--- src/rtl/bank_sram_write_sequencer_pkg.sv ---
// Local types for the bank SRAM write sequencer.
package bank_sram_write_sequencer_pkg;
  typedef enum logic {
    IDLE = 1'b0,
    RUN  = 1'b1
  } seq_state_e;
endpackage

--- src/rtl/tau_cfg_pkg.sv ---
// Shared Tau configuration constants used across the butterfly datapath.
package TauCfg;
  localparam int XOR_BW = 4;
endpackage

--- src/rtl/bank_sram_write_sequencer_skid.sv ---
// Two-entry FIFO between the upstream beat stream and the butterfly write port.
// Full is a pure register so the upstream busy never depends on downstream busy.
module BankSramWriteSkid #(
  parameter int W = 128
) (
  input  logic         i_clk,
  input  logic         i_rst,
  input  logic         i_push,
  output logic         o_full,
  input  logic [W-1:0] i_data,
  output logic         o_dval,
  input  logic         i_pop_busy,
  output logic [W-1:0] o_data
);

  logic [W-1:0] head_q;
  logic [W-1:0] tail_q;
  logic [1:0]   cnt_q;
  logic         push;
  logic         pop;

  assign push   = i_push && (cnt_q != 2'd2);
  assign pop    = (cnt_q != 2'd0) && !i_pop_busy;
  assign o_full = (cnt_q == 2'd2);
  assign o_dval = (cnt_q != 2'd0);
  assign o_data = head_q;

  always_ff @(posedge i_clk) begin
    if (!i_rst) begin
      head_q <= '0;
      tail_q <= '0;
      cnt_q  <= 2'd0;
    end else begin
      case ({push, pop})
        2'b11: begin
          // Occupancy holds; the head advances and the new beat takes the freed slot.
          if (cnt_q == 2'd1) begin
            head_q <= i_data;
          end else begin
            head_q <= tail_q;
            tail_q <= i_data;
          end
        end
        2'b10: begin
          if (cnt_q == 2'd0) head_q <= i_data;
          else               tail_q <= i_data;
          cnt_q <= cnt_q + 2'd1;
        end
        2'b01: begin
          head_q <= tail_q;
          cnt_q  <= cnt_q - 2'd1;
        end
        default: ;
      endcase
    end
  end

endmodule

--- src/rtl/bank_sram_write_sequencer.sv ---
// Sequences a configured number of beats into the butterfly write stage,
// generating the wrapping row address and carrying the xor configuration.
module bank_sram_write_sequencer
  import bank_sram_write_sequencer_pkg::*;
#(
  parameter int BW      = 8,
  parameter int NBANK   = 16,
  parameter int NDATA   = 32,
  parameter int XOR_BW  = TauCfg::XOR_BW,
  parameter int CNT_BW  = 16,
  localparam int HA_BW   = $clog2(NDATA),
  localparam int SEL_BW  = $clog2(NBANK),
  localparam int SWAP_BW = ($clog2(SEL_BW) > 0) ? $clog2(SEL_BW) : 1
) (
  input  logic                     i_clk,
  input  logic                     i_rst,
  input  logic                     i_cfg_dval,
  output logic                     o_cfg_busy,
  input  logic [HA_BW-1:0]         i_cfg_base,
  input  logic [CNT_BW-1:0]        i_cfg_nbeat,
  input  logic [XOR_BW*SEL_BW-1:0] i_cfg_xor_src,
  input  logic [SWAP_BW-1:0]       i_cfg_xor_swap,
  input  logic                     i_dval,
  output logic                     o_busy,
  input  logic [BW*NBANK-1:0]      i_data,
  output logic                     o_dval,
  input  logic                     i_busy,
  output logic [BW*NBANK-1:0]      o_data,
  output logic [HA_BW-1:0]         o_hiaddr,
  output logic [XOR_BW*SEL_BW-1:0] o_xor_src,
  output logic [SWAP_BW-1:0]       o_xor_swap,
  output logic                     o_last,
  output logic                     o_done
);

  seq_state_e                 state_q;
  logic [CNT_BW-1:0]          nbeat_q;
  logic [XOR_BW*SEL_BW-1:0]   xor_src_q;
  logic [SWAP_BW-1:0]         xor_swap_q;
  logic [HA_BW-1:0]           hiaddr_q;
  logic [CNT_BW-1:0]          in_cnt_q;
  logic [CNT_BW-1:0]          out_cnt_q;
  logic                       zero_done_q;

  logic fifo_full;
  logic fifo_dval;
  logic busy;
  logic cfg_hs;
  logic in_hs;
  logic pop;
  logic last;

  assign busy   = fifo_full || (state_q != RUN) || (in_cnt_q == nbeat_q);
  assign cfg_hs = i_cfg_dval && (state_q == IDLE);
  assign in_hs  = i_dval && !busy;
  assign pop    = fifo_dval && !i_busy;
  assign last   = fifo_dval && (out_cnt_q == nbeat_q - CNT_BW'(1));

  assign o_busy     = busy;
  assign o_cfg_busy = (state_q == RUN);
  assign o_dval     = fifo_dval;
  assign o_hiaddr   = hiaddr_q;
  assign o_xor_src  = xor_src_q;
  assign o_xor_swap = xor_swap_q;
  assign o_last     = last;
  // Completion must coincide with the final write handshake, so it cannot be registered.
  assign o_done     = (pop && last) || zero_done_q;

  BankSramWriteSkid #(
    .W(BW*NBANK)
  ) u_skid (
    .i_clk      (i_clk),
    .i_rst      (i_rst),
    .i_push     (in_hs),
    .o_full     (fifo_full),
    .i_data     (i_data),
    .o_dval     (fifo_dval),
    .i_pop_busy (i_busy),
    .o_data     (o_data)
  );

  always_ff @(posedge i_clk) begin
    if (!i_rst) begin
      state_q     <= IDLE;
      nbeat_q     <= '0;
      xor_src_q   <= '0;
      xor_swap_q  <= '0;
      hiaddr_q    <= '0;
      in_cnt_q    <= '0;
      out_cnt_q   <= '0;
      zero_done_q <= 1'b0;
    end else begin
      zero_done_q <= 1'b0;
      case (state_q)
        IDLE: begin
          if (cfg_hs) begin
            nbeat_q    <= i_cfg_nbeat;
            xor_src_q  <= i_cfg_xor_src;
            xor_swap_q <= i_cfg_xor_swap;
            hiaddr_q   <= i_cfg_base;
            in_cnt_q   <= '0;
            out_cnt_q  <= '0;
            if (i_cfg_nbeat != '0) state_q     <= RUN;
            else                   zero_done_q <= 1'b1;
          end
        end
        RUN: begin
          if (in_hs) in_cnt_q <= in_cnt_q + CNT_BW'(1);
          if (pop) begin
            out_cnt_q <= out_cnt_q + CNT_BW'(1);
            hiaddr_q  <= (hiaddr_q == HA_BW'(NDATA - 1)) ? '0 : hiaddr_q + HA_BW'(1);
            if (last) state_q <= IDLE;
          end
        end
        default: state_q <= IDLE;
      endcase
    end
  end

endmodule

--- config.mk ---
export PLATFORM = asap7
export DESIGN_NAME = bank_sram_write_sequencer
export DESIGN_NICKNAME = d
export VERILOG_FILES = /design/src/rtl/bank_sram_write_sequencer_pkg.sv /design/src/rtl/tau_cfg_pkg.sv /design/src/rtl/bank_sram_write_sequencer_skid.sv /design/src/rtl/bank_sram_write_sequencer.sv
export SDC_FILE = /design/constraint.sdc
export NUM_CORES = 1
export LEC_CHECK = 0
export ABC_CLOCK_PERIOD_IN_PS = 500
export BUFFER_PORTS_ARGS = -buffer_cell BUFx2_ASAP7_75t_R
export CORE_MARGIN = 2
export CORE_UTILIZATION = 50
export CORNER = TC
export CTS_BUF_LIST = BUFx2_ASAP7_75t_R BUFx4_ASAP7_75t_R BUFx8_ASAP7_75t_R
export CTS_CLUSTER_SIZE = 20
export DETAILED_ROUTE_END_ITERATION = 10
export GPL_TIMING_DRIVEN = 0
export PLACE_DENSITY = 0.73
export SYNTH_ARGS = -nofsm -noshare
export SYNTH_HDL_FRONTEND = slang
export SYNTH_HIERARCHICAL = 1
export SYNTH_MINIMUM_KEEP_SIZE = 0
export SYNTH_SLANG_ARGS = --single-unit
export TNS_END_PERCENT = 1
--- constraint.sdc ---
# times in ps, capacitances in fF
create_clock -name i_clk -period 500 [get_ports i_clk]
set_clock_uncertainty 5 [all_clocks]
set_input_delay 25 -clock i_clk [delete_from_list [all_inputs] [get_ports i_clk]]
set_output_delay 25 -clock i_clk [all_outputs]
set_load 2 [all_outputs]
==> reports/qor.txt, run 1 <==
detailed router's first-iteration violation count: 436
Max VDD drop: 0.00333 V
CTS clk-pin slew, worst paths: 16 ps
Final Hold Viols: 0
grt total ovfl: 0
clock period minus worst slack: 484 ps
die span in x: 24.9 um
core outline area: 428 um^2
Yosys cell types: 36
sequential cell area fraction in the yosys report: 0.441
area fraction of the dominant cell type after synthesis: 0.441
Synthesized Nets: 1640
count of mapped cells out of synthesis: 1468
vertical extent of the die: 24.9 um
delay of the slowest critical-path stage: 70 ps
Area growth, synth to finish: 47.2%
Power Dens Cells: 6560 nW/um^2
cells taking the most area after synthesis: DFFHQNx1, AOI221x1, OA211x2
Placement Rows: 76
summed area of non-filler cells in the final layout: 322 um^2
CTS buffer count: 41
largest area contributor in the netlist: DFFHQNx1
crit start category: register
DR WL/cell: 2.43 um
dominant synthesized flop cell: DFFHQNx1
detailed-route vias per instance: 7.07
final count of negative-setup-slack endpoints: 0
area of placed instances: 247 um^2
final sum of negative setup slack: 0 ps
Antenna Nets Post-Route: 0
final worst path period share: 0.969
total wirelength of the detailed-routed design: 7080 um
standard cell with the maximum stage delay on the critical path: DFFHQNx2
clock insertion delay at the later pin of the skew report: 102 ps
transition time at the pin with the least slew margin: 77.4 ps
via count of the first global-routing pass: 16.7k
number of H-tree levels: 2
maximum fanout along the worst path: 10
CTS Root Cell: BUFx4
average footprint of a synthesized cell: 0.149 um^2
pin count of the biggest net entering global routing: 12
Crit path required time: 470 ps
Total Nets Final: 2907
Warnings, synthesis: 33
register bit total from synthesis: 331
highest signal layer in the routed design: M5
proportion of synthesized flip-flops having asynchronous set or reset: 0
first-pass iteration count of the detailed router: 5
antenna cells: 0
Buffers on Ports: 326
critical setup path kind: register to output port
wire length on M4: 787 um
number of vias in the routed layout: 20.6k
CTS tree: built
Tot GR Track Use: 0.110
Critical Path, Cell by Cell: AND4x1 > BUFx3 > AND5x1 > XNOR2x1 > AND4x1 > OAI21x1 > OR5x1 > NAND2x1 > BUFx2
result of the run: completed
wire length of the first global-routing pass: 8950 um
post-placement setup slack: 53.9 ps
post-synthesis instance area: 219 um^2
area enclosed by the die boundary: 621 um^2
Fmax achieved: 2060 MHz
setup slack of the critical path after layout: 15.5 ps
share of final-layout standard cells stronger than drive strength 1: 0.619
Max Transition Viols Final: 0
FILL cells: 1664
DPL Wire Length: 4110 um
Hold Crit Class: input port to register
Leak: 291 nW
M3 wirelength from detailed routing: 3590 um
Crit path arrival time: 454 ps
# IOs: 328
max_slew headroom: 0.758
Critical Path Sink Type: output port
effective utilization at floorplan: 0.512
number of remaining DRC errors: 0
CTS Buffer Depth: 3
most used cell along the critical path: AND4x1
max-cap violations: 0
routed length on M2: 2320 um
gpl congestion: 0.567
clk sinks: 331
layout by cell type (no fill, tap or decap), types with 11 or more instances in the layout:
cell type and count:
OA21x2 12, NAND2x1 158, BUFx2 1290, OA211x2 177, AOI221x1 128, AO21x1 14
OR2x2 30, BUFx8 44, AND2x2 17, AND3x1 24, XOR2x2 14, AND4x1 11
OR3x1 16, NOR2x1 15, BUFx6f 31, BUFx3 40, OAI21x1 142, INVx1 183
XNOR2x2 28, DFFHQNx1 327
path summary, 6_finish.rpt:
check	start	end	slack, ps	cells after the start
max	nbeat_q[0]	o_done	16	9
min	i_cfg_nbeat[9]	nbeat_q[9]	4	5
max reg2reg	nbeat_q[2]	u_skid/o_data[67]	18	14
min reg2reg	out_cnt_q[14]	out_cnt_q[14]	60	1
layer usage:
layer,global-route usage,up-vias
M1,-,7707
M3,0.226,1593
M6,0,0
M2,0.237,11000
M7,0,-
M4,0.0401,334
M5,0.0334,0
where the power goes:
| group | switching (mW) | total, mW | internal, mW | leakage (nW) |
|---|---|---|---|---|
| clock network | 0.281 | 0.621 | 0.340 | 12.3 |
| logic | 0.267 | 0.560 | 0.293 | 205 |
| registers | 0.0481 | 0.933 | 0.885 | 73.8 |
cells in the mapped netlist, drive strengths merged, types with 2 or more instances:
| cell type | count |
|---|---|
| INV | 183 |
| AND4 | 11 |
| AOI211 | 3 |
| AOI221 | 128 |
| OA211 | 177 |
| AO211 | 4 |
| NOR3 | 2 |
| XOR2 | 14 |
| OAI21 | 142 |
| AO21 | 16 |
| XNOR2 | 29 |
| AND5 | 6 |
| AOI21 | 2 |
| AO32 | 2 |
| NOR2 | 15 |
| OR5 | 6 |
| AND2 | 17 |
| DFFHQN | 331 |
| OR2 | 30 |
| AND3 | 24 |
| OA21 | 12 |
| BUF | 127 |
| OR4 | 7 |
| NAND2 | 159 |
| OR3 | 16 |
| OAI22 | 2 |
worst max-delay path: cells and delay by family (launching register included):
family	cells	cell delay, ps
compound gates	1	17
xor+xnor	1	24
buf+inv	2	51
flops	1	70
simple gates	5	188
area by class of cell:
cell class                 count  area [um^2]  area share
multi-input combinational    827          102       0.317
sequential                   331         96.6       0.300
timing repair buffer        1224         89.3       0.277
clock buffer                  61         9.08      0.0282
inverter                     183         8.00      0.0249
tap                          152         4.43      0.0138
buffer                       127         12.2      0.0379
clock inverter                 5        0.350     0.00109
registers in the layout, indices dropped and copies added (netlist names):
name	cells
in_cnt_q	16
nbeat_q	16
o_cfg_busy	1
o_hiaddr	5
o_xor_src	16
o_xor_swap	2
out_cnt_q	16
u_skid/cnt_q	2
u_skid/o_data	128
u_skid/tail_q	128
zero_done_q	1
stage by stage:
| step | std cells | power, mW | util | hold slack [ps] |
|---|---|---|---|---|
| after floorplan | 1468 | 1.21 | - | 29.9 |
| after global placement | 1946 | 1.34 | 0.577 | 50.2 |
| after detailed placement | 1946 | 1.34 | 0.577 | 50.9 |
| after CTS | 2416 | 2.02 | 0.668 | -56.1 |
| after global routing | 2910 | 2.17 | 0.753 | -5.92 |
| final | 2910 | 2.11 | 0.753 | 3.75 |
repair_timing:
item,4_1_cts,5_1_grt
hold buffers,404,486
setup endpoints to repair,0,1
setup buffers,0,8
endpoints found under the hold margin,320,219
resized for setup,0,4
kinds of logic (layout without fill, tap and decap cells):
| family | after synthesis | count (layout) | synth area share |
|---|---|---|---|
| buffers and inverters | 310 | 1600 | 0.0924 |
| AOI/OAI and AO/OA | 491 | 491 | 0.314 |
| and+or+nand+nor | 293 | 293 | 0.121 |
| DFF | 331 | 331 | 0.441 |
| xor gates and xnor gates | 43 | 43 | 0.0316 |
Power figures use the tool's default switching activity.
==> run 2, diff against run 1 <==
--- a/config.mk
+++ b/config.mk
@@ -7,14 +7,16 @@
 export LEC_CHECK = 0
 export ABC_CLOCK_PERIOD_IN_PS = 500
 export BUFFER_PORTS_ARGS = -buffer_cell BUFx2_ASAP7_75t_R
+export CELL_PAD_IN_SITES_DETAIL_PLACEMENT = 0
+export CELL_PAD_IN_SITES_GLOBAL_PLACEMENT = 1
 export CORE_MARGIN = 2
-export CORE_UTILIZATION = 50
+export CORE_UTILIZATION = 46
 export CORNER = TC
 export CTS_BUF_LIST = BUFx2_ASAP7_75t_R BUFx4_ASAP7_75t_R BUFx8_ASAP7_75t_R
 export CTS_CLUSTER_SIZE = 20
 export DETAILED_ROUTE_END_ITERATION = 10
 export GPL_TIMING_DRIVEN = 0
-export PLACE_DENSITY = 0.73
+export PLACE_DENSITY = 0.82
 export SYNTH_ARGS = -nofsm -noshare
 export SYNTH_HDL_FRONTEND = slang
 export SYNTH_HIERARCHICAL = 1
==> run 2 against run 1 <==
  * Total power fell by 4.0%
  * Via count fell by 12%
  * Final cell count fell by 13%
  * First-iteration DRC count fell by 27%
  * Critical path depth did not move
  * Final area fell by 8.8%
  * Global-route usage fell by 0.66 points
==> reports/qor.txt, run 2 (synthesized netlist as in run 1, its figures left out) <==
summed area of non-filler cells in the final layout: 294 um^2 (-8.8%)
antenna cells: 0 (unchanged)
smallest hold slack: 4.49 ps (+0.741 ps)
pin count of the biggest net entering global routing: 11 (-1)
CTS buffer count: 41 (unchanged)
max-cap violations: 0 (unchanged)
CTS Buffer Depth: 3 (unchanged)
Max VDD drop: 0.00415 V (+25%)
CTS tree: built
critical setup path kind: register to output port
share of final-layout standard cells stronger than drive strength 1: 0.554 (-0.0651)
area enclosed by the die boundary: 666 um^2 (+7.3%)
Final Hold Viols: 0 (unchanged)
part of the total power dissipated in sequential elements: 0.458 (+0.017)
wire length of the first global-routing pass: 9090 um (+1.6%)
clock network fraction of design power: 0.313 (+0.019)
Fmax achieved: 2110 MHz (+2.3%)
total wirelength of the detailed-routed design: 6100 um (-14%)
max_slew headroom: 0.762 (+0.00417)
Hold Crit Class: input port to register
DPL Wire Length: 4230 um (+2.9%)
Total Nets Final: 2510 (-14%)
Buffers on Ports: 326 (unchanged)
grt total ovfl: 0 (unchanged)
number of vias in the routed layout: 18.1k (-12%)
Storage cell area: 96.5 um^2 (about the same)
depth of the most critical reg-to-reg path: 12 (-2)
number of gates resized after cts: 0 (unchanged)
clock period minus worst slack: 474 ps (-10.9 ps)
DR WL/cell: 2.42 um (-0.59%)
maximum fanout along the worst path: 10 (unchanged)
Critical Path Sink Type: output port
detailed-route vias per instance: 7.18 (+1.5%)
die span in x: 25.8 um (+3.6%)
switching part of the total power: 0.274 (-0.00784)
core outline area: 469 um^2 (+9.6%)
CTS clk-pin slew, worst paths: 15 ps (about the same)
clock insertion delay at the later pin of the skew report: 85 ps (-17 ps)
commonest cells after routing, fill and taps aside: BUFx2, DFFHQNx1, INVx1, OA211x2, NAND2x1
result of the run: completed
area of the multi-input gates: 102 um^2 (unchanged)
# IOs: 328 (unchanged)
final sum of negative setup slack: 0 ps (unchanged)
via count of the first global-routing pass: 16.8k (+0.61%)
CTS Root Cell: BUFx8
area of placed instances: 247 um^2 (about the same)
Power Dens Cells: 6910 nW/um^2 (+5.3%)
detailed router's first-iteration violation count: 317 (-27%)
net switching power figure: 0.557 mW (-6.6%)
post-placement setup slack: 55.5 ps (+1.64 ps)
Hold EP: o_xor_src[1]
Crit path arrival time: 444 ps (-11 ps)
Comb power frac: 0.228 (-0.037)
Placement Rows: 80 (+5.3%)
Antenna Nets Post-Route: 0 (unchanged)
most common cell after layout, fill and taps aside: BUFx2
effective utilization at floorplan: 0.467 (-0.0449)
hold depth: 4 (-1)
Leak: 259 nW (-11%)
Reg2Reg Capture Point: u_skid/o_data[79]
Crit path required time: 470 ps (about the same)
gpl congestion: 0.569 (+0.39%)
transition time at the pin with the least slew margin: 76.1 ps (-1.33 ps)
RSZ-0062 raised after global routing: false
number of H-tree levels: 2 (unchanged)
Hold Path Origin: i_cfg_xor_src[1]
number of remaining DRC errors: 0 (unchanged)
final worst path period share: 0.947 (-0.0219)
Internal Power: 1.47 mW (-2.9%)
reg-to-reg setup timing slack: 47 ps (+29 ps)
FILL cells: 2335 (+40%)
first-pass iteration count of the detailed router: 4 (-1)
Max Transition Viols Final: 0 (unchanged)
crit start category: register
setup slack of the critical path after layout: 26.4 ps (+10.9 ps)
Area growth, synth to finish: 34.2%
Reg-to-Reg Start: nbeat_q[5]
final count of negative-setup-slack endpoints: 0 (unchanged)
vertical extent of the die: 25.8 um (+3.6%)
Tot GR Track Use: 0.104 (-0.00663)
clk sinks: 331 (unchanged)
-- run 2: worst max-delay path, cell delays in order, from the launching register on --
cell,delay [ps]
DFFHQNx1,77
AND4x1,37
BUFx3,27
AND5x1,46
XNOR2x1,23
AND4x1,37
OAI21x1,17
OR5x1,53
NAND2x1,16
BUFx2,24
-- run 2: cell type report --
type / instances / area share
Tap cell: 160 / 0.0159
Sequential cell: 331 / 0.329
Buffer: 127 / 0.0416
Multi-Input combinational cell: 827 / 0.348
Clock buffer: 68 / 0.0332
Timing Repair Buffer: 827 / 0.205
Clock inverter: 1 / 0.000248
Inverter: 183 / 0.0273
-- run 2: stage by stage --
stage | util | power [mW] | cells
floorplan | - | 1.21 | 1468
global placement | 0.527 | 1.34 | 1954
detailed placement | 0.527 | 1.34 | 1954
CTS | 0.611 | 2.02 | 2428
global route | 0.626 | 2.09 | 2524
finish | 0.626 | 2.03 | 2524
-- run 2: worst max path at each step --
stage                     start                 end  cells past startpoint
floorplan            nbeat_q[5]  u_skid/tail_q[100]                     10
global placement     nbeat_q[5]   u_skid/tail_q[11]                     10
detailed placement  nbeat_q[12]   u_skid/tail_q[82]                     10
CTS                  nbeat_q[3]              o_done                      9
global route         nbeat_q[3]              o_done                      9
finish               nbeat_q[3]              o_done                      9
-- run 2: timing repair --
| item | in CTS | in global routing |
|---|---|---|
| hold endpoints to repair | 303 | 80 |
| hold buffers | 405 | 96 |
| setup buffers | 0 | 0 |
-- run 2: metal layers --
layer  GRT usage  wire length, um  up-vias  share of wire
M2         0.231             2250     9707           0.37
M4        0.0350              605      314          0.099
M3         0.205             2900     1184           0.48
M6             0                0        0              0
M1             -                -     6916              -
M5        0.0354              343        0          0.056
M7             0                0        -              0
-- run 2: power by group through the flow --
| stage | Clock (mW) | Combinational, mW | Sequential [mW] |
|---|---|---|---|
| after floorplan | 0 | 0.260 | 0.947 |
| after global placement | 0 | 0.387 | 0.953 |
| after detailed placement | 0 | 0.389 | 0.954 |
| after CTS | 0.640 | 0.450 | 0.930 |
| after global routing | 0.669 | 0.485 | 0.933 |
| final | 0.636 | 0.463 | 0.930 |
==> run 3, diff against run 2 <==
--- a/config.mk
+++ b/config.mk
@@ -5,18 +5,17 @@
 export SDC_FILE = /design/constraint.sdc
 export NUM_CORES = 1
 export LEC_CHECK = 0
-export ABC_CLOCK_PERIOD_IN_PS = 500
-export BUFFER_PORTS_ARGS = -buffer_cell BUFx2_ASAP7_75t_R
+export ABC_CLOCK_PERIOD_IN_PS = 395
+export BUFFER_PORTS_ARGS = -buffer_cell BUFx4_ASAP7_75t_R
 export CELL_PAD_IN_SITES_DETAIL_PLACEMENT = 0
 export CELL_PAD_IN_SITES_GLOBAL_PLACEMENT = 1
 export CORE_MARGIN = 2
-export CORE_UTILIZATION = 46
+export CORE_UTILIZATION = 42
 export CORNER = TC
 export CTS_BUF_LIST = BUFx2_ASAP7_75t_R BUFx4_ASAP7_75t_R BUFx8_ASAP7_75t_R
 export CTS_CLUSTER_SIZE = 20
 export DETAILED_ROUTE_END_ITERATION = 10
-export GPL_TIMING_DRIVEN = 0
-export PLACE_DENSITY = 0.82
+export PLACE_DENSITY = 0.79
 export SYNTH_ARGS = -nofsm -noshare
 export SYNTH_HDL_FRONTEND = slang
 export SYNTH_HIERARCHICAL = 1
==> constraint.sdc (replaced) <==
# times in ps, capacitances in fF
create_clock -name i_clk -period 395 [get_ports i_clk]
set_clock_uncertainty 5 [all_clocks]
set_input_delay 19.75 -clock i_clk [delete_from_list [all_inputs] [get_ports i_clk]]
set_output_delay 19.75 -clock i_clk [all_outputs]
set_load 2 [all_outputs]
==> run 3 against run 2 <==
  * The run now ends with negative setup slack unresolved
  * Total power increased by 29%
  * Wire length shrank 4.1%
  * Hold slack lost 0.40 ps
  * Critical endpoint unchanged
==> reports/qor.txt, run 3 (synthesized netlist as in run 1, its figures left out) <==
Total Nets Final: 2449 (-2.4%)
Placement Rows: 83 (+3.8%)
die span in x: 26.8 um (+3.9%)
clock network fraction of design power: 0.309 (-0.004)
M3 wirelength from detailed routing: 2800 um (-3.4%)
Buffers on Ports: 327 (+0.31%)
post-layout instance count excluding filler cells: 2467 (-2.3%)
wire length of the first global-routing pass: 8880 um (-2.3%)
switching part of the total power: 0.271 (-0.00347)
Area growth, synth to finish: 37.9%
depth of the most critical reg-to-reg path: 13 (+1)
CTS tree: built
DR WL/cell: 2.37 um (-1.9%)
post-route total power: 2.63 mW (+29%)
# IOs: 328 (unchanged)
max_slew headroom: 0.401 (-0.361)
CTS Root Cell: BUFx8
critical setup path kind: register to output port
Critical Path Sink Type: output port
Antenna Nets Post-Route: 0 (unchanged)
part of the total power dissipated in sequential elements: 0.449 (-0.009)
detailed-route vias per instance: 7.06 (-1.7%)
Comb power frac: 0.242 (+0.014)
share of final-layout standard cells stronger than drive strength 1: 0.546 (-0.00786)
RSZ-0062 raised after global routing: true
commonest cells after routing, fill and taps aside: BUFx2, DFFHQNx1, BUFx4, INVx1, OA211x2
number of H-tree levels: 2 (unchanged)
final count of negative-setup-slack endpoints: 232 (+232)
Post-Place Cells: 1908 (-2.4%)
grt total ovfl: 0 (unchanged)
net switching power figure: 0.711 mW (+28%)
Max Transition Viols Final: 0 (unchanged)
crit start category: register
vertical extent of the die: 26.8 um (+3.9%)
core outline area: 509 um^2 (+8.7%)
routed length on M2: 2210 um (-2.0%)
most common cell after layout, fill and taps aside: BUFx2
antenna cells: 0 (unchanged)
DPL Wire Length: 3910 um (-7.6%)
CTS clk-pin slew, worst paths: 15 ps (about the same)
clock insertion delay at the later pin of the skew report: 88 ps (+3 ps)
Internal Power: 1.91 mW (+30%)
violated checks: negative setup slack
max-cap violations: 0 (unchanged)
setup slack of the critical path after layout: -48.5 ps (-75.0 ps)
share of the core filled with cells in the final layout: 0.592 (-0.0339)
detailed router's first-iteration violation count: 267 (-16%)
standard cell with the maximum stage delay on the critical path: DFFHQNx1
Critical Path, Cell by Cell: BUFx3 > AND4x2 > AND5x2 > XNOR2x1 > AND4x1 > OAI21x1 > OR5x1 > NAND2x1 > BUFx4f
Buf+Inv Stages, Crit Path: 2 (unchanged)
CTS buffer count: 43 (+4.9%)
first-pass iteration count of the detailed router: 4 (unchanged)
Crit path arrival time: 419 ps (-25 ps)
Crit path required time: 370 ps (-100 ps)
via count of the first global-routing pass: 16.3k (-3.0%)
total wirelength of the detailed-routed design: 5850 um (-4.1%)
Fmax achieved: 2250 MHz
Final Hold Viols: 0 (unchanged)
FILL cells: 2375 (+1.7%)
clk sinks: 331 (unchanged)
result of the run: complete, but fails checks
final worst path period share: 1.12
Tot GR Track Use: 0.0933 (-0.0103)
Power Dens Cells: 8700 nW/um^2 (+26%)
effective utilization at floorplan: 0.429 (-0.0372)
clock period minus worst slack: 444 ps
hold depth: 6 (+2)
maximum fanout along the worst path: 4 (-6)
number of remaining DRC errors: 0 (unchanged)
gpl congestion: 0.554 (-2.6%)
delay of the slowest critical-path stage: 56 ps (-21 ps)
number of vias in the routed layout: 17.4k (-3.9%)
pin count of the biggest net entering global routing: 115 (+104)
Worst path depth: 9 (unchanged)
Hold Crit Class: input port to register
Leak: 282 nW (+8.9%)
transition time at the pin with the least slew margin: 192 ps (+115 ps)
wire length on M4: 490 um (-19%)
Max VDD drop: 0.00398 V (-4.1%)
area enclosed by the die boundary: 720 um^2 (+8.0%)
cell family with most CP delay: simple AND/OR/NAND/NOR gates
CTS Buffer Depth: 3 (unchanged)
==> run 3: metrics by stage <==
step	setup TNS (ps)	hold slack (ps)	worst slack, ps	area, um^2
4_1_cts	-74.3	-31.0	-52.1	295
3_5_place_dp	0	52.1	8.51	254
2_1_floorplan	0	24.7	7.34	219
3_3_place_gp	0	51.4	9.49	254
5_1_grt	-4788	-0.129	-63.2	302
6_report	-2255	4.09	-48.5	302
==> run 3: path summary, 6_finish.rpt <==
kind | from | to | slack (ps)
worst min register to register | u_skid/tail_q[14] | u_skid/o_data[14] | 47
worst max-delay path | nbeat_q[6] | o_done | -49
worst max register to register | nbeat_q[2] | u_skid/o_data[8] | -25
worst min-delay path | i_cfg_nbeat[9] | zero_done_q | 4
==> run 3: metal layers <==
metal | global-route usage | vias to the layer above | share of wire
M7 | 0 | - | 0
M2 | 0.205 | 9311 | 0.38
M4 | 0.0291 | 291 | 0.084
M6 | 0 | 0 | 0
M5 | 0.0367 | 2 | 0.060
M1 | - | 6791 | -
M3 | 0.185 | 1011 | 0.48
==> run 3: power by group through the flow <==
stage                     Clock, mW  Combinational [mW]  Sequential, mW
after global placement            0               0.530            1.21
after global routing          0.856               0.665            1.18
after detailed placement          0               0.532            1.21
final                         0.812               0.635            1.18
after floorplan                   0               0.330            1.20
after CTS                     0.823               0.614            1.18
==> run 3: worst min-delay path, delay by kind of cell <==
family	cells	cell delay, ps
buffers and inverters	3	41
and+or+nand+nor	3	48
==> run 3: repair_timing <==
action,in CTS,in global routing
setup buffers,14,4
endpoints found under the setup margin,2,248
hold buffers,399,73
pin swaps,11,38
hold endpoints to repair,299,55
resized for setup,19,24
==> run 3: area by class of cell <==
class / count / area (um^2) / area share
multi-input cells: 827 / 102 / 0.340
flip-flops and latches: 331 / 96.6 / 0.320
repair buffers: 891 / 79.8 / 0.265
clock buffers: 61 / 9.35 / 0.0310
inverters: 183 / 8.05 / 0.0267
well taps: 166 / 4.84 / 0.0160
clock inverters: 8 / 0.627 / 0.00208
